===== config.mk =====
export PLATFORM = asap7
export DESIGN_NAME = serial_comparator_ctrl
export DESIGN_NICKNAME = d
export VERILOG_FILES = /design/src/rtl/serial_comparator_ctrl.sv
export SDC_FILE = /design/constraint.sdc
export NUM_CORES = 1
export LEC_CHECK = 0
export ABC_CLOCK_PERIOD_IN_PS = 705
export BUFFER_PORTS_ARGS = -buffer_cell BUFx2_ASAP7_75t_R
export CORE_MARGIN = 1.5
export CORE_UTILIZATION = 60
export CORNER = WC
export CTS_CLUSTER_SIZE = 25
export DETAILED_ROUTE_END_ITERATION = 8
export PLACE_DENSITY = 0.86
export RECOVER_POWER = 100
export SYNTH_ARGS = -nofsm -noshare
export SYNTH_HDL_FRONTEND = slang
export SYNTH_SLANG_ARGS = --single-unit

===== constraint.sdc =====
# times in ps, capacitances in fF
create_clock -name clk -period 705 [get_ports clk]
set_clock_uncertainty 20 [all_clocks]
set_input_delay 35.25 -clock clk [delete_from_list [all_inputs] [get_ports clk]]
set_output_delay 35.25 -clock clk [all_outputs]
set_load 2 [all_outputs]

===== src/rtl/serial_comparator_ctrl.sv =====
// Serial MSB-first magnitude comparator sequencer driving an external 1-bit comparator.
// Optional SERCMP_EARLY_EXIT_EN: finish as soon as the first differing bit is seen.
module serial_comparator_ctrl #(
  parameter int unsigned WIDTH = 8
) (
  input  logic             clk,
  input  logic             rst,
  input  logic             start,
  input  logic [WIDTH-1:0] a_in,
  input  logic [WIDTH-1:0] b_in,
  output logic             bit_a,
  output logic             bit_b,
  input  logic             cmp_greater,
  input  logic             cmp_less,
  output logic             busy,
  output logic             done,
  output logic             greater,
  output logic             less,
  output logic             equal
);

  localparam int unsigned CntW = $clog2(WIDTH + 1);

  typedef enum logic [1:0] {StIdle, StRun, StDone} state_e;
  typedef enum logic [1:0] {DecEq, DecGt, DecLt} dec_e;

  state_e           state_q, state_d;
  dec_e             dec_q, dec_d;
  logic [WIDTH-1:0] a_sh_q, a_sh_d, b_sh_q, b_sh_d;
  logic [CntW-1:0]  cnt_q, cnt_d;
  logic             greater_q, greater_d, less_q, less_d, equal_q, equal_d;
  logic             last;

  always_ff @(posedge clk or posedge rst) begin
    if (rst) begin
      state_q   <= StIdle;
      dec_q     <= DecEq;
      a_sh_q    <= '0;
      b_sh_q    <= '0;
      cnt_q     <= '0;
      greater_q <= 1'b0;
      less_q    <= 1'b0;
      equal_q   <= 1'b0;
    end else begin
      state_q   <= state_d;
      dec_q     <= dec_d;
      a_sh_q    <= a_sh_d;
      b_sh_q    <= b_sh_d;
      cnt_q     <= cnt_d;
      greater_q <= greater_d;
      less_q    <= less_d;
      equal_q   <= equal_d;
    end
  end

  always_comb begin
    state_d   = state_q;
    dec_d     = dec_q;
    a_sh_d    = a_sh_q;
    b_sh_d    = b_sh_q;
    cnt_d     = cnt_q;
    greater_d = greater_q;
    less_d    = less_q;
    equal_d   = equal_q;
    busy      = 1'b0;
    done      = 1'b0;
    bit_a     = 1'b0;
    bit_b     = 1'b0;
    last      = 1'b0;
    unique case (state_q)
      StIdle: begin
        if (start) begin
          a_sh_d  = a_in;
          b_sh_d  = b_in;
          cnt_d   = CntW'(WIDTH);
          dec_d   = DecEq;
          state_d = StRun;
        end
      end
      StRun: begin
        busy   = 1'b1;
        bit_a  = a_sh_q[WIDTH-1];
        bit_b  = b_sh_q[WIDTH-1];
        a_sh_d = {a_sh_q[WIDTH-2:0], 1'b0};
        b_sh_d = {b_sh_q[WIDTH-2:0], 1'b0};
        cnt_d  = cnt_q - CntW'(1);
        // First differing bit decides; greater has priority if both are flagged.
        if (dec_q == DecEq) begin
          if (cmp_greater)   dec_d = DecGt;
          else if (cmp_less) dec_d = DecLt;
        end
`ifdef SERCMP_EARLY_EXIT_EN
        last = (cnt_q == CntW'(1)) || cmp_greater || cmp_less;
`else
        last = (cnt_q == CntW'(1));
`endif
        if (last) begin
          state_d   = StDone;
          greater_d = (dec_d == DecGt);
          less_d    = (dec_d == DecLt);
          equal_d   = (dec_d == DecEq);
        end
      end
      StDone: begin
        done    = 1'b1;
        state_d = StIdle;
      end
      default: state_d = StIdle;
    endcase
  end

  assign greater = greater_q;
  assign less    = less_q;
  assign equal   = equal_q;

endmodule

===== asap7_excerpts/config.mk =====
# Some lines of asap7/config.mk
# A value set with ?= is a default, which the design's own settings replace.
export DONT_USE_CELLS          = *x1p*_ASAP7* *xp*_ASAP7*
export DONT_USE_CELLS          += SDF* ICG*
export PLACE_DENSITY ?= 0.60
export MIN_ROUTING_LAYER       ?= M2
export MIN_CLK_ROUTING_LAYER   ?= M4
export MAX_ROUTING_LAYER       ?= M7

===== asap7_excerpts/tech.lef =====
# Some lines of asap7/lef/asap7_tech_1x_201209.lef
LAYER M2
  TYPE ROUTING ;
  DIRECTION HORIZONTAL ;
  WIDTH 0.018 ;
  PITCH 0.045 0.036 ;
END M2
LAYER M3
  TYPE ROUTING ;
  DIRECTION VERTICAL ;
  PITCH 0.036 ;
  WIDTH 0.018 ;
END M3
LAYER M4
  TYPE ROUTING ;
  DIRECTION HORIZONTAL ;
  PITCH 0.048 ;
  WIDTH 0.024 ;
END M4
LAYER M5
  TYPE ROUTING ;
  DIRECTION VERTICAL ;
  PITCH 0.048 ;
  WIDTH 0.024 ;
END M5
LAYER M6
  TYPE ROUTING ;
  DIRECTION HORIZONTAL ;
  PITCH 0.064 ;
  WIDTH 0.032 ;
END M6
LAYER M7
  TYPE ROUTING ;
  DIRECTION VERTICAL ;
  PITCH 0.064 ;
  WIDTH 0.032 ;
  TYPE ROUTING ;
  DIRECTION VERTICAL ;
END M7
# Some lines of asap7/lef/asap7sc7p5t_28_R_1x_220121a.lef
SITE asap7sc7p5t
  CLASS CORE ;
  SIZE 0.054 BY 0.270 ;
END asap7sc7p5t

===== asap7_excerpts/setRC.tcl =====
# Some lines of asap7/setRC.tcl
# Resistance in kohm and capacitance in fF, per um of wire. Final timing uses extracted values instead.
set_layer_rc -layer M2 -resistance 4.62311E-02 -capacitance 1.84542E-01
set_layer_rc -layer M3 -resistance 3.63251E-02 -capacitance 1.53955E-01
set_layer_rc -layer M4 -resistance 2.03083E-02 -capacitance 1.89434E-01
set_layer_rc -layer M5 -resistance 1.93005E-02 -capacitance 1.71593E-01
set_layer_rc -layer M6 -resistance 1.18619E-02 -capacitance 1.76146E-01
set_layer_rc -layer M7 -resistance 1.25311E-02 -capacitance 1.47030E-01
set_wire_rc -signal -resistance 3.23151E-02 -capacitance 1.73323E-01
set_wire_rc -clock -resistance 5.13971E-02 -capacitance 1.44549E-01

===== asap7_excerpts/cells.lib =====
/* An excerpt, not the whole library; the values are those that the flow read. Cells: for some kinds
   of gate, the type with the most instances after synthesis (run 1). Some cells of the worst setup
   path after synthesis (run 1) are included. Delay tables are given for some arcs of that path, cut
   to the rows and columns near its slews and loads. Of an arc's conditions, only those that set its
   delay on the path are kept. Units and nominal conditions, the same in each file, are given once.
   Everything else is left out. */
/* asap7/lib/NLDM/asap7sc7p5t_AO_RVT_SS_nldm_211120.lib.gz */
library (asap7sc7p5t_AO_RVT_SS_nldm_211120) {
  delay_model : table_lookup;
  capacitive_load_unit (1,ff);
  leakage_power_unit : "1pW";
  time_unit : "1ps";
  voltage_unit : "1V";
  input_threshold_pct_fall : 50;
  input_threshold_pct_rise : 50;
  nom_temperature : 100;
  nom_voltage : 0.63;
  output_threshold_pct_fall : 50;
  output_threshold_pct_rise : 50;
  slew_lower_threshold_pct_fall : 10;
  slew_lower_threshold_pct_rise : 10;
  slew_upper_threshold_pct_fall : 90;
  slew_upper_threshold_pct_rise : 90;
  operating_conditions (PVT_0P63V_100C) {
    process : 1;
    temperature : 100;
    voltage : 0.63;
  }
  lu_table_template (delay_template_7x7_x1) {
    variable_1 : input_net_transition;
    variable_2 : total_output_net_capacitance;
  }
  cell (AO32x1_ASAP7_75t_R) {
    area : 0.11664;
    pin (Y) {
      direction : output;
      function : "(A1 * A2 * A3) + (B1 * B2)";
      timing () {
        related_pin : "B1";
        timing_sense : positive_unate;
        timing_type : combinational;
        when : "(A1 * A2 * !A3 * B2)";
        cell_rise (delay_template_7x7_x1) {
          index_1 ("40, 80, 160");
          index_2 ("0.72, 1.44");
          values ( \
            "44.1145, 50.2219", \
            "54.5357, 60.8926", \
            "69.0546, 75.7739" \
          );
        }
      }
    }
    pin (A1) {
      direction : input;
      capacitance : 0.466978;
    }
    pin (A2) {
      direction : input;
      capacitance : 0.382854;
    }
    pin (A3) {
      direction : input;
      capacitance : 0.431154;
    }
    pin (B1) {
      direction : input;
      capacitance : 0.415392;
    }
    pin (B2) {
      direction : input;
      capacitance : 0.373094;
    }
  }
  cell (AOI21x1_ASAP7_75t_R) {
    area : 0.11664;
    leakage_power () {
      value : 1808.77;
    }
    pin (Y) {
      direction : output;
      function : "(!A1 * !B) + (!A2 * !B)";
    }
    pin (A1) {
      direction : input;
      capacitance : 1.02945;
    }
    pin (A2) {
      direction : input;
      capacitance : 0.885352;
    }
    pin (B) {
      direction : input;
      capacitance : 1.06635;
    }
  }
}
/* asap7/lib/NLDM/asap7sc7p5t_INVBUF_RVT_SS_nldm_220122.lib.gz */
library (asap7sc7p5t_INVBUF_RVT_SS_nldm_211120) {
  lu_table_template (delay_template_7x7_x1) {
    variable_1 : input_net_transition;
    variable_2 : total_output_net_capacitance;
  }
  cell (BUFx2_ASAP7_75t_R) {
    area : 0.0729;
    pin (Y) {
      direction : output;
      function : "A";
      timing () {
        related_pin : "A";
        timing_sense : positive_unate;
        timing_type : combinational;
        cell_rise (delay_template_7x7_x1) {
          index_1 ("5, 10, 20");
          index_2 ("1.44, 2.88, 5.76");
          values ( \
            "24.4071, 29.7048, 39.3654", \
            "26.3042, 31.6256, 41.1868", \
            "29.897, 35.1704, 44.8399" \
          );
        }
      }
    }
    pin (A) {
      direction : input;
      capacitance : 0.5065;
    }
  }
  cell (BUFx4f_ASAP7_75t_R) {
    area : 0.11664;
    pin (Y) {
      direction : output;
      function : "A";
      timing () {
        related_pin : "A";
        timing_sense : positive_unate;
        timing_type : combinational;
        cell_fall (delay_template_7x7_x1) {
          index_1 ("20, 40");
          index_2 ("5.76, 11.52");
          values ( \
            "36.0107, 43.8242", \
            "42.9951, 50.8029" \
          );
        }
      }
    }
    pin (A) {
      direction : input;
      capacitance : 0.948612;
    }
  }
  cell (INVx1_ASAP7_75t_R) {
    area : 0.04374;
    leakage_power () {
      value : 707.158;
    }
    pin (Y) {
      direction : output;
      function : "!A";
    }
    pin (A) {
      direction : input;
      capacitance : 0.578766;
    }
  }
}
/* asap7/lib/NLDM/asap7sc7p5t_OA_RVT_SS_nldm_211120.lib.gz */
library (asap7sc7p5t_OA_RVT_SS_nldm_211120) {
  cell (OA211x2_ASAP7_75t_R) {
    area : 0.11664;
    leakage_power () {
      value : 2244.72;
    }
    pin (Y) {
      direction : output;
      function : "(A1 * B * C) + (A2 * B * C)";
    }
    pin (A1) {
      direction : input;
      capacitance : 0.452518;
    }
    pin (A2) {
      direction : input;
      capacitance : 0.481403;
    }
    pin (B) {
      direction : input;
      capacitance : 0.364942;
    }
    pin (C) {
      direction : input;
      capacitance : 0.375156;
    }
  }
}
/* asap7/lib/NLDM/asap7sc7p5t_SEQ_RVT_SS_nldm_220123.lib */
library (asap7sc7p5t_SEQ_RVT_SS_nldm_220123) {
  lu_table_template (delay_template_7x7) {
    variable_1 : input_net_transition;
    variable_2 : total_output_net_capacitance;
  }
  cell (DFFASRHQNx1_ASAP7_75t_R) {
    area : 0.37908;
    leakage_power () {
      value : 4004.39;
    }
    pin (QN) {
      direction : output;
      function : "IQN";
      timing () {
        related_pin : "CLK";
        timing_sense : non_unate;
        timing_type : rising_edge;
        cell_fall (delay_template_7x7) {
          index_1 ("5, 10");
          index_2 ("2.88, 5.76, 11.52");
          values ( \
            "103.894, 124.444, 157.11", \
            "105.75, 126.286, 158.988" \
          );
        }
      }
    }
    pin (CLK) {
      direction : input;
      capacitance : 0.433982;
    }
    pin (D) {
      direction : input;
      capacitance : 0.527811;
    }
    pin (RESETN) {
      direction : input;
      capacitance : 0.704025;
    }
    pin (SETN) {
      direction : input;
      capacitance : 1.02641;
    }
    ff (IQN,IQNN) {
      clear : "!SETN";
      clocked_on : "CLK";
      next_state : "!D";
      preset : "!RESETN";
    }
  }
}
/* asap7/lib/NLDM/asap7sc7p5t_SIMPLE_RVT_SS_nldm_211120.lib.gz */
library (asap7sc7p5t_SIMPLE_RVT_SS_nldm_211120) {
  lu_table_template (delay_template_7x7_x1) {
    variable_1 : input_net_transition;
    variable_2 : total_output_net_capacitance;
  }
  cell (AND2x2_ASAP7_75t_R) {
    area : 0.08748;
    pin (Y) {
      direction : output;
      function : "(A * B)";
      timing () {
        related_pin : "A";
        timing_sense : positive_unate;
        timing_type : combinational;
        cell_fall (delay_template_7x7_x1) {
          index_1 ("80, 160");
          index_2 ("1.44, 2.88");
          values ( \
            "54.4402, 59.4088", \
            "70.7507, 76.2048" \
          );
        }
      }
    }
    pin (A) {
      direction : input;
      capacitance : 0.447496;
    }
    pin (B) {
      direction : input;
      capacitance : 0.490388;
    }
  }
  cell (NAND2x1_ASAP7_75t_R) {
    area : 0.08748;
    leakage_power () {
      value : 1019.9;
    }
    pin (Y) {
      direction : output;
      function : "(!A) + (!B)";
    }
    pin (A) {
      direction : input;
      capacitance : 0.924899;
    }
    pin (B) {
      direction : input;
      capacitance : 0.924444;
    }
  }
  cell (NOR2x1_ASAP7_75t_R) {
    area : 0.08748;
    pin (Y) {
      direction : output;
      function : "(!A * !B)";
      timing () {
        related_pin : "B";
        timing_sense : negative_unate;
        timing_type : combinational;
        cell_rise (delay_template_7x7_x1) {
          index_1 ("20, 40");
          index_2 ("1.44, 2.88, 5.76");
          values ( \
            "21.2471, 30.6211, 48.9933", \
            "26.8619, 36.9603, 55.316" \
          );
        }
      }
    }
    pin (A) {
      direction : input;
      capacitance : 0.940205;
    }
    pin (B) {
      direction : input;
      capacitance : 0.955654;
    }
  }
}

; After elaboration in Yosys (flattened, before gate mapping)
; Index checks and enable logic that the tools add are counted.
[word_totals]
regBits = 27
input_bits = 21
out_inout_bits = 7
elab_cells = 42
[classes]
n_addsub = 1
eq_ne = 7
n_mux = 19
reduce_logical = 7
[op_table]
columns = operator, count
row1 = one-hot mux 8 bit (2 select lines), 2
row2 = two-way mux 8 bit, 2
row3 = two-way mux 2 bit, 7
row4 = one-hot mux 2 bit (2 select lines), 2
row5 = one-hot mux 4 bit (2 select lines), 1
row6 = logical NOT 2 bit, 3
row7 = AND reduction 2 bit, 3
row8 = equality test 2 x 1 -> 1 bit (second input constant), 2
row9 = equality test 2 bit (second input constant), 2
row10 = equality test 4 x 1 -> 1 bit (second input constant), 1
row11 = two-way mux 1 bit, 4
row12 = two-way mux 4 bit, 1
row13 = inequality test 2 bit (second input constant), 2
row14 = subtractor 4 x 1 -> 4 bit (second input constant), 1
row15 = nonzero test 2 bit, 1

; Depth between registers and ports, before layout
; Gate-level depths: netlist (run 1).
[depth]
ltp_word = 5
mapped_depth = 7
mapped_depth_nobuf = 5

; Worst setup path before layout (run 1)
; No wires, ideal clock.
[synth_timing]
path_kind = register to register
from = register state_q[1]
to = register a_sh_q[0]
arrival_ps = 319.2
t_required_ps = 651.7
slack_ps = 332.6
stages_incl_launch_ff = 6
synth_period_minus_slack_ps = 372.4
cell_sequence = DFFASRHQNx1 AND2x2 BUFx4f NOR2x1 AO32x1 BUFx2
[synth_via]
elab_chain_len = 3
[synth_rtl]
columns = element, line_no
row1 = from (decl), 27  ; state_e state_q, state_d;
row2 = from (signal assigned), 36  ; state_q <= StIdle;
row3 = from (signal assigned), 45  ; state_q <= state_d;
row4 = equality test 2 x 1 -> 1 bit / logical NOT 2 bit (equally long branches), 70  ; unique case (state_q)
row5 = nonzero test 2 bit (no line) / inequality test 2 bit (equally long branches), --
row6 = AND reduction 2 bit (no line), --
row7 = to (signal assigned), 47  ; a_sh_q <= a_sh_d;
row8 = to (decl), 29  ; logic [WIDTH-1:0] a_sh_q, a_sh_d, b_sh_q, b_sh_d;
; Parallel ways exist; a longest one is shown, timed or not.
; A chain may end at the register's enable or synchronous reset.

; Final worst setup path (run 1)
[layout_timing]
from = register state_q[0]
to = output port busy
[layout_via]
elab_chain_len = 2
[layout_rtl]
columns = element, line_no
row1 = equality test 2 x 1 -> 1 bit, 70
row2 = two-way mux 1 bit, 70
row3 = to (decl), 15  ; output logic busy,
; No other way between the ends.

; Use of the excerpt's cells after synthesis (run 1)
[synth_cell_usage]
columns = cell_type, count, area_um2
row1 = DFFASRHQNx1, 27, 10.235
row2 = NAND2x1, 18, 1.575
row3 = AOI21x1, 14, 1.633
row4 = OA211x2, 13, 1.516
row5 = INVx1, 12, 0.525
row6 = NOR2x1, 7, 0.612
row7 = BUFx2, 4, 0.292
row8 = AO32x1, 3, 0.350
row9 = AND2x2, 2, 0.175
row10 = BUFx4f, 1, 0.117
row11 = other types (17), 35, 3.587
row12 = all cells, 136, 20.616

; Worst setup path after synthesis (run 1), arc by arc
; No wires, ideal clock.
[synth_launch]
path_kind = register to register
launch_clock_arrival_ps = 0.0
[synth_arcs]
columns = cell_type, pins, edge_in_out, input_transition_ps, load_fF, arc_delay_ps, t_out_ps
row1 = DFFASRHQNx1, CLK->QN, rise->fall, 0.0, 5.16, 118.3, 118.3
row2 = AND2x2, A->Y, fall->fall, 81.4, 2.57, 58.6, 176.9
row3 = BUFx4f, A->Y, fall->fall, 23.1, 9.27, 41.9, 218.8
row4 = NOR2x1, B->Y, fall->rise, 30.1, 2.43, 30.8, 249.5
row5 = AO32x1, B1->Y, rise->rise, 44.0, 0.51, 43.3, 292.9
row6 = BUFx2, A->Y, rise->rise, 19.3, 0.53, 26.3, 319.2
[synth_path_end]
arrival_ps = 319.2
t_required_ps = 651.7
slack_ps = 332.6

==> results of run 1 <==
==> Yosys cell counts <==
cell | number | area (um2)
OR3x1 | 1 | 0.08748
OR2x2 | 1 | 0.08748
AO21x1 | 6 | 0.5249
AND2x2 | 2 | 0.1750
OA211x2 | 13 | 1.516
BUFx3 | 3 | 0.2624
BUFx5 | 1 | 0.1166
BUFx4f | 1 | 0.1166
NOR2x1 | 7 | 0.6124
NAND2x2 | 1 | 0.1458
BUFx12f | 1 | 0.2624
OR4x1 | 1 | 0.1021
OA21x2 | 6 | 0.6124
NAND2x1 | 18 | 1.575
INVx5 | 1 | 0.1021
DFFASRHQNx1 | 27 | 10.24
AO32x1 | 3 | 0.3499
AND4x1 | 4 | 0.4082
AND3x1 | 4 | 0.3499
INVx1 | 12 | 0.5249
BUFx6f | 1 | 0.1458
OAI22x1 | 1 | 0.1458
INVx3 | 1 | 0.07290
AOI21x1 | 14 | 1.633
OAI21x1 | 1 | 0.1166
BUFx2 | 4 | 0.2916
TIEHIx1 | 1 | 0.04374
==> cells by family after synthesis <==
kind of cell	synth area share [%]
AOI/OAI and AO/OA	23.76
and+or+nand+nor	17.19
DFF	49.65
buffers and inverters	9.194
other	0.2122
==> per-layer routing <==
metal	track usage, %	vias up	routed length [um]
M1	-	569	-
M5	2.640	0	25
M4	1.572	22	24
M6	0	0	0
M3	12.36	82	192
M2	13.28	817	132
M7	0	-	0
==> worst paths after layout <==
check                                        from  cells past startpoint  slack, ps                    end
max reg2reg                state_q[0]$_DFFE_PP0P_                      6        198   dec_q[1]$_DFFE_PP0P_
max                        state_q[0]$_DFFE_PP0P_                      4        157                   busy
min in group asynchronous                     rst                      4         22  a_sh_q[4]$_DFFE_PP0P_
min                                   cmp_greater                      5          8      equal$_DFFE_PP0P_
min reg2reg                 a_sh_q[1]$_DFFE_PP0P_                      1         55  a_sh_q[2]$_DFFE_PP0P_
max in group asynchronous                     rst                      4        595  b_sh_q[2]$_DFFE_PP0P_
==> through the flow <==
stage | utilization, % | cell area, um2
2_1_floorplan | - | 21.75
3_3_place_gp | 72.05 | 23.82
3_5_place_dp | 72.05 | 23.82
4_1_cts | 77.56 | 25.65
5_1_grt | 77.38 | 25.59
6_report | 77.38 | 25.59
==> flip-flops by register name, indices dropped and copies added, names as in the netlist <==
signal   flops
a_sh_q       8
b_sh_q       8
cnt_q        4
dec_q        2
equal        1
greater      1
less         1
state_q      2
==> placed cells by master (no fill, tap or decap) <==
cell,count
BUFx2,53
DFFASRHQNx1,27
TIEHIx1,27
NAND2x1,18
AOI21x1,14
INVx1,13
OA211x2,13
NOR2x1,7
OA21x2,6
AO21x1,6
AND3x1,4
AND4x1,4
AO32x1,3
AND2x2,2
NAND2x2,1
INVx3,1
OR4x1,1
OR2x2,1
OR3x1,1
OAI21x1,1
OAI22x1,1
==> report_power, final <==
part,switching (mW),internal [mW],total [mW]
Clock,0.0101,0.00452,0.0146
Sequential,0.0146,0.0585,0.0732
Combinational,0.0420,0.0397,0.0819
==> critical path: cells and delay by family (launching register included) <==
family	cells	cell delay, ps
buf+inv	3	192
flops	1	143
simple gates	1	74
==> what timing repair did <==
action	CTS	global route
hold buffers	21	0
endpoints found under the hold margin	45	0
endpoints found under the setup margin	0	0
==> area by class of cell <==
| class | instances | area (um2) | share of cell area (%) |
|---|---|---|---|
| sequential | 27 | 10.24 | 40.00 |
| multi-input combinational | 83 | 8.442 | 32.99 |
| timing repair buffer | 49 | 3.572 | 13.96 |
| tap | 42 | 1.225 | 4.786 |
| tie | 27 | 1.181 | 4.615 |
| inverter | 14 | 0.6415 | 2.507 |
| clock buffer | 4 | 0.2916 | 1.140 |
==> run_results.csv, run 1 <==
group,metric,value,unit
floorplanning,die_h,8.861,um
status,status,"finished clean",
floorplanning,die_w,8.861,um
floorplanning,row_count,21,
placement,finalWeightedCongestion,0.4901,
logic_synthesis,syn_area,20.62,um2
detailed_routing,drc,0,
floorplanning,initial_core_util,62.35,%
power,p_leak,225.2,nW
cells_and_area,antennaDiodeCount,0,
detailed_routing,drt_pass1_iterations,3,
worst_setup_path,cp.required,650,ps
grt,grt_overflow,0,
grt,grt_pass1_wl,637,um
placement,portBuffers,27,
sta,rsz0062_at_grt,"no",
grt,grt_max_degree,32,
floorplanning,coreArea,33.07,um2
floorplanning,die_area,78.52,um2
sta,worst_pin_slew,198.9,ps
cts,insertion_delay,75,ps
cts,cts.path.max_buffers,2,
grt,grt_pass1_vias,1455,
detailed_routing,drt_iter0_drc,47,
cts,path_clk_slew,68,ps
worst_setup_path,cp_cell_sequence,"INVx1 > NAND2x2 > INVx3 > BUFx2",
detailed_routing,routed_wl,374,um
logic_synthesis,syn_area_per_cell,0.1516,um2
detailed_routing,antenna_left,0,
worst_setup_path,crit_path_start_kind,"register",
cts,numCtsBuffers,3,
worst_setup_path,path_class,"reg -> out",
placement,place_inst,221,
sta,min_period,547.9,ps
cts,cts_sinks,27,
cells_and_area,synthToLayoutAreaGrowth,24.12,%
sta,slew_headroom,37.85,%
power,power_density,6632,mW/mm2
cells_and_area,drive_above_1_share,37.75,%
logic_synthesis,synth_cell_type_count,27,
placement,hpwl,259.2,um
grt,grt_util_all_layers,6.116,%
cts,cts_root_buf,"BUFx2",
detailed_routing,viasPerCell,6.057,
logic_synthesis,synth_warnings,1,
sta,fmax,1825,MHz
sta,fin_setup_tns,0,ps
worst_setup_path,arrival,493,ps
cells_and_area,instances_no_fill,246,
logic_synthesis,seq_area_frac_synth,49.65,%
placement,place_ws,245.4,ps
sta,maxSlewViolCount,0,
cts,post_cts_resized,0,
hold_path,min_path_type,"in -> reg",
job,maxCapViolCount,0,
cells_and_area,final_nets,226,
detailed_routing,routed-via-count,1490,
worst_setup_path,path_max_fanout,18,
floorplanning,io_pins,28,
worst_setup_path,slowest_delay,143,ps
sta,hold_ws,7.699,ps
worst_setup_path,cp-end-kind,"primary output",
cts,cts_htree_levels,1,
sta,period_share,77.71,%
cts,post-cts-setup-buffer-count,0,
logic_synthesis,postSynthCellCount,136,
power,ir_drop,5.413,mV
power,power,0.1697,mW
sta,setup_ws,157.1,ps
cells_and_area,num-fill-cells,161,
sta,setup_viol,0,
logic_synthesis,synth_seq_cells,27,
sta,final_hold_viol_count,0,
detailed_routing,routedWlPerCell,1.520,um
worst_setup_path,slowest_stage,"DFFASRHQNx1",
cts,cts_tree,"built",
(Power assumes the default switching activity.)
==> inputs of run 2 (changes only) <==
ABC_CLOCK_PERIOD_IN_PS = 570   (was 705)
CORE_UTILIZATION = 56   (was 60)
PLACE_DENSITY = 0.81   (was 0.86)
clock period = 570 ps   (was 705 ps; I/O delays follow)
==> run 2 against run 1 <==
  * Sequential share of layout area down 0.52 points
  * Total power is 24% higher
  * Register-to-register slack got worse by 93 ps
  * Count of clock-buffer cells in the layout is the same
  * Setup slack got worse by 92 ps
  * Via count decreased by 0.54%
  * Design area rose by 1.3%
  * First-iteration DRC count shrank 38%
  * Global-route usage decreased by 0.25 points
  * Critical path depth unchanged
  * Non-clock buffer count increased by 3
  * Critical path type unchanged
  * Critical endpoint unchanged
  * Largest cell class unchanged
==> run_results.csv, run 2 (synthesized netlist as in run 1, its figures left out) <==
group,metric,value,unit
grt,grt_pass1_wl,607,um
grt,grtUsagem3,12.29,%
hold_path,holdCritStartpoint,"cmp_greater",
power,power_density,8104,mW/mm2
worst_setup_path,crit_path_start_kind,"register",
worst_setup_path,rrSetupSlack,104,ps
detailed_routing,viasPerCell,5.904,
placement,dpl_cell_area,23.88,um2
cells_and_area,reg_top3,"a_sh_q: 8 flops, b_sh_q: 8 flops, cnt_q: 4 flops",
cts,cts.path.max_buffers,2,
status,status,"finished clean",
grt,use_m2,12.13,%
floorplanning,die_h,9.067,um
cts,numCtsBuffers,3,
cells_and_area,layout_common_cells,"BUFx2, DFFASRHQNx1, TIEHIx1",
floorplanning,coreArea,35.93,um2
grt,grt_max_degree,32,
worst_setup_path,cp-end-kind,"primary output",
cells_and_area,mostFrequentLayoutCell,"BUFx2",
cts,cts_htree_levels,1,
sta,rsz0062_at_grt,"no",
cells_and_area,fin_area,25.92,um2
worst_setup_path,path_class,"reg -> out",
worst_setup_path,path_max_fanout,18,
cells_and_area,final_nets,229,
hold_path,min_to,"equal$_DFFE_PP0P_",
cts,cts_sinks,27,
sta,fmax,1982,MHz
placement,finalWeightedCongestion,0.4724,
hold_path,min_path_type,"in -> reg",
floorplanning,io_pins,28,
grt,grt_pass1_vias,1420,
sta,maxSlewViolCount,0,
sta,setup_viol,0,
worst_setup_path,reg2reg_depth,5,
cts,cts_tree,"built",
power,p_leak,229.4,nW
cells_and_area,synthToLayoutAreaGrowth,25.74,%
floorplanning,die_area,82.21,um2
cells_and_area,multi_input_area,8.442,um2
grt,grt_util_all_layers,5.866,%
cells_and_area,num-fill-cells,190,
floorplanning,die_w,9.067,um
cts,cts_root_buf,"BUFx2",
grt,grt_overflow,0,
sta,fin_setup_tns,0,ps
floorplanning,initial_core_util,57.39,%
sta,slew_headroom,40.29,%
sta,worst_pin_slew,191.1,ps
detailed_routing,antenna_left,0,
detailed_routing,routed-via-count,1482,
worst_setup_path,arrival,456,ps
worst_setup_path,cp.required,522,ps
cells_and_area,drive_above_1_share,39.13,%
detailed_routing,drc,0,
detailed_routing,drt_pass1_iterations,4,
placement,portBuffers,27,
cts,path_clk_slew,66,ps
worst_setup_path,reg2reg_to,"a_sh_q[0]$_DFFE_PP0P_",
job,maxCapViolCount,0,
power,ir_drop,2.797,mV
cells_and_area,antennaDiodeCount,0,
cts,post_cts_resized,0,
sta,period_share,88.50,%
sta,final_hold_viol_count,0,
detailed_routing,drt_iter0_drc,29,
cells_and_area,ff_latch_area,10.24,um2
hold_path,min_path_cells,5,
placement,hpwl,268.4,um
grt,use_m4,1.542,%
sta,min_period,504.4,ps
worst_setup_path,r2r-start,"state_q[0]$_DFFE_PP0P_",
cts,insertion_delay,74,ps
grt,gr-max-usage-layer,"M3",
detailed_routing,routed_wl,364,um
floorplanning,row_count,22,
detailed_routing,routedWlPerCell,1.450,um
[run 2: cell count changes in the layout (fill, tap and decap cells not counted), sizes merged]
cell | previous run | this run
BUF | 53 | 56
[run 2: metrics by stage]
| step | instances | hold WS, ps | utilization [%] | total power, mW | worst slack (ps) |
|---|---|---|---|---|---|
| 6_report | 251 | 1.686 | 72.16 | 0.2101 | 65.56 |
| 5_1_grt | 251 | 0.05358 | 72.16 | 0.2190 | 44.29 |
| 4_1_cts | 249 | 0.1339 | 71.75 | 0.2109 | 66.70 |
| 3_5_place_dp | 223 | 49.92 | 66.48 | 0.1917 | 111.9 |
| 3_3_place_gp | 223 | 49.55 | 66.48 | 0.1897 | 119.0 |
| 2_1_floorplan | 162 | 37.02 | - | 0.1848 | 197.6 |
[run 2: cell type report]
| class | count | share of cell area, % |
|---|---|---|
| clock buffers | 4 | 1.125 |
| inverters | 14 | 2.700 |
| multi-input cells | 83 | 32.56 |
| flip-flops and latches | 27 | 39.48 |
| well taps | 44 | 4.949 |
| tie cells | 27 | 4.556 |
| repair buffers | 52 | 14.62 |
[run 2: worst max-delay path, stage by stage (launching register included)]
cell         delay, ps
DFFASRHQNx1        158
INVx5               37
NAND2x2             59
INVx3               66
BUFx2               55
[run 2: report_power, final]
part	internal, mW	switching [mW]	leakage [nW]
Clock	0.00559	0.0122	3.77
Sequential	0.0723	0.0189	63.4
Combinational	0.0498	0.0510	162
Total	0.128	0.0821	229
[run 2: how the worst max path moves through the flow]
stage                                       from                     to  slack, ps  depth (start not counted)
after floorplan           state_q[1]$_DFFE_PP0P_  a_sh_q[0]$_DFFE_PP0P_        198                          5
after global placement    state_q[1]$_DFFE_PP0P_   cnt_q[3]$_DFFE_PP0P_        119                          4
after detailed placement  state_q[1]$_DFFE_PP0P_   cnt_q[3]$_DFFE_PP0P_        112                          4
after CTS                 state_q[0]$_DFFE_PP0P_                   busy         67                          4
after global routing      state_q[0]$_DFFE_PP0P_                   busy         44                          4
final                     state_q[0]$_DFFE_PP0P_                   busy         66                          4
[run 2: routing by layer]
layer	up-vias	routed length [um]
M5	0	17
M7	-	0
M4	24	24
M2	799	128
M3	84	194
M6	0	0
M1	575	-
[run 2: repair_timing]
item                      CTS  global route
hold buffers               22             2
hold endpoints to repair   28             2
setup buffers               0             0
==> inputs of run 3 (changes only) <==
--- a/config.mk
+++ b/config.mk
@@ -9,3 +9,2 @@
 export BUFFER_PORTS_ARGS = -buffer_cell BUFx2_ASAP7_75t_R
-export CORE_MARGIN = 1.5
 export CORE_UTILIZATION = 56
@@ -14,2 +13,3 @@
 export DETAILED_ROUTE_END_ITERATION = 8
+export MAX_ROUTING_LAYER = M5
 export PLACE_DENSITY = 0.81
--- a/constraint.sdc
+++ b/constraint.sdc
@@ -5,2 +5,2 @@
 set_output_delay 28.5 -clock clk [all_outputs]
-set_load 2 [all_outputs]
+set_load 5 [all_outputs]
==> run 3 against run 2 <==
  * Final cell count increased by 1.2%
  * Total power grew 6.5%
  * Sequential power about the same
  * Setup slack worse by 0.37 ps
  * Combinational power rose by 9%
  * Count of clock-buffer cells in the layout unchanged
  * Register-to-register slack better by 7 ps
  * Clock power up 29%
  * Core utilization up 1.6 points
  * Routed wire length up 0.27%
  * Die area decreased by 21%
  * Sequential share of layout area decreased by 0.53 points
  * Largest cell class unchanged
  * Highest routed layer unchanged
==> run_results.csv, run 3 (synthesized netlist as in run 1, its figures left out) <==
group,metric,value,unit
floorplanning,initial_core_util,57.90,%
floorplanning,row_count,22,
sta,period_share,88.56,%
cells_and_area,mostFrequentLayoutCell,"BUFx2",
placement,place_ws,121.6,ps
cts,cts.path.max_buffers,2,
detailed_routing,routedWlPerCell,1.437,um
worst_setup_path,endpoint,"busy",
worst_setup_path,cp-end-kind,"primary output",
sta,maxSlewViolCount,0,
cts,path_clk_slew,66,ps
detailed_routing,drc,0,
worst_setup_path,arrival,456,ps
grt,grt_pass1_vias,1462,
hold_path,holdCritStartpoint,"cmp_less",
cts,cts_sinks,27,
cells_and_area,layout_common_cells,"BUFx2, DFFASRHQNx1, TIEHIx1",
detailed_routing,antenna_left,0,
worst_setup_path,rrSetupSlack,111,ps
worst_setup_path,slowest_delay,155,ps
sta,setup_viol,0,
cells_and_area,final_nets,232,
grt,grt_overflow,0,
detailed_routing,routed-via-count,1498,
cts,numCtsBuffers,3,
floorplanning,die_w,8.067,um
cells_and_area,antennaDiodeCount,0,
detailed_routing,routed_wl,365,um
floorplanning,die_area,65.08,um2
status,status,"finished clean",
worst_setup_path,slowest_stage,"DFFASRHQNx1",
sta,rsz0062_at_grt,"no",
cts,insertion_delay,76,ps
detailed_routing,drt_iter0_drc,27,
cells_and_area,ff_latch_area,10.24,um2
detailed_routing,drt_pass1_iterations,2,
cts,post_cts_resized,0,
grt,grt_pass1_wl,637,um
sta,final_hold_viol_count,0,
cts,cts_hold_buf,24,
placement,hpwl,259.1,um
detailed_routing,viasPerCell,5.898,
sta,min_period,504.8,ps
worst_setup_path,path_max_fanout,18,
power,ir_drop,2.682,mV
job,maxCapViolCount,0,
sta,setup_ws,65.19,ps
worst_setup_path,reg2reg_depth,5,
sta,slew_headroom,42.47,%
cts,cts_htree_levels,1,
cts,post-cts-setup-buffer-count,0,
sta,fin_setup_tns,0,ps
floorplanning,io_pins,28,
sta,worst_pin_slew,184.1,ps
cells_and_area,multi_input_area,8.442,um2
cts,cts_root_buf,"BUFx2",
worst_setup_path,path_class,"reg -> out",
hold_path,min_path_type,"in -> reg",
sta,hold_ws,2.842,ps
worst_setup_path,r2r-start,"state_q[0]$_DFFE_PP0P_",
worst_setup_path,cp_cell_sequence,"INVx5 > NAND2x2 > INVx3 > BUFx2",
grt,gr-max-usage-layer,"M3",
cells_and_area,reg_top3,"a_sh_q: 8 flops, b_sh_q: 8 flops, cnt_q: 4 flops",
power,power_density,8519,mW/mm2
floorplanning,die_h,8.067,um
grt,use_m4,1.699,%
cells_and_area,num-fill-cells,183,
cells_and_area,synthToLayoutAreaGrowth,27.44,%
cells_and_area,drive_above_1_share,40.00,%
grt,use_m2,14.99,%
power,p_leak,235.6,nW
worst_setup_path,cp-startpoint,"state_q[0]$_DFFE_PP0P_",
worst_setup_path,cp.required,522,ps
floorplanning,coreArea,35.60,um2
placement,finalWeightedCongestion,0.5960,
grt,grtUsagem3,16.56,%
placement,portBuffers,27,
grt,grt_util_all_layers,9.710,%
worst_setup_path,crit_path_start_kind,"register",
grt,grt_max_degree,30,
cts,cts_tree,"built",
sta,fmax,1981,MHz
worst_setup_path,reg2reg_to,"b_sh_q[0]$_DFFE_PP0P_",
## run 3: layer usage
metal,wire [um],vias to the layer above
M7,0,-
M6,0,0
M5,12,0
M4,24,19
M3,200,75
M2,127,823
M1,-,581
## run 3: layout make-up
class                      count  area share (%)
clock buffer                   4           1.609
inverter                      14           2.664
multi-input combinational     83           32.13
sequential                    27           38.96
tap                           44           4.883
tie                           27           4.495
timing repair buffer          55           15.26
## run 3: worst min-delay path by stage
stage	end	cells past startpoint
2_1_floorplan	dec_q[1]$_DFFE_PP0P_	2
3_3_place_gp	less$_DFFE_PP0P_	2
3_5_place_dp	a_sh_q[0]$_DFFE_PP0P_	2
4_1_cts	equal$_DFFE_PP0P_	5
5_1_grt	equal$_DFFE_PP0P_	5
6_report	equal$_DFFE_PP0P_	5
## run 3: report_power, final
| part | total [mW] | switching (mW) | leakage (nW) | internal, mW |
|---|---|---|---|---|
| logic | 0.110 | 0.0592 | 165 | 0.0503 |
| clock network | 0.0229 | 0.0128 | 7.07 | 0.0101 |
| registers | 0.0914 | 0.0190 | 63.4 | 0.0724 |
## run 3: worst max-delay path, delay by kind of cell (launching register included)
kind | cells | cell delay, ps
AND/OR/NAND/NOR | 1 | 58
flip-flops | 1 | 155
buffers and inverters | 3 | 166
## run 3: per-stage QoR
stage               area, um2  power [mW]  util [%]  cells
floorplan               21.75      0.1924         -    162
global placement        23.97      0.1971     67.32    224
detailed placement      23.97      0.1994     67.32    224
CTS                     26.14      0.2239     73.42    252
global route            26.27      0.2313     73.79    254
finish                  26.27      0.2238     73.79    254
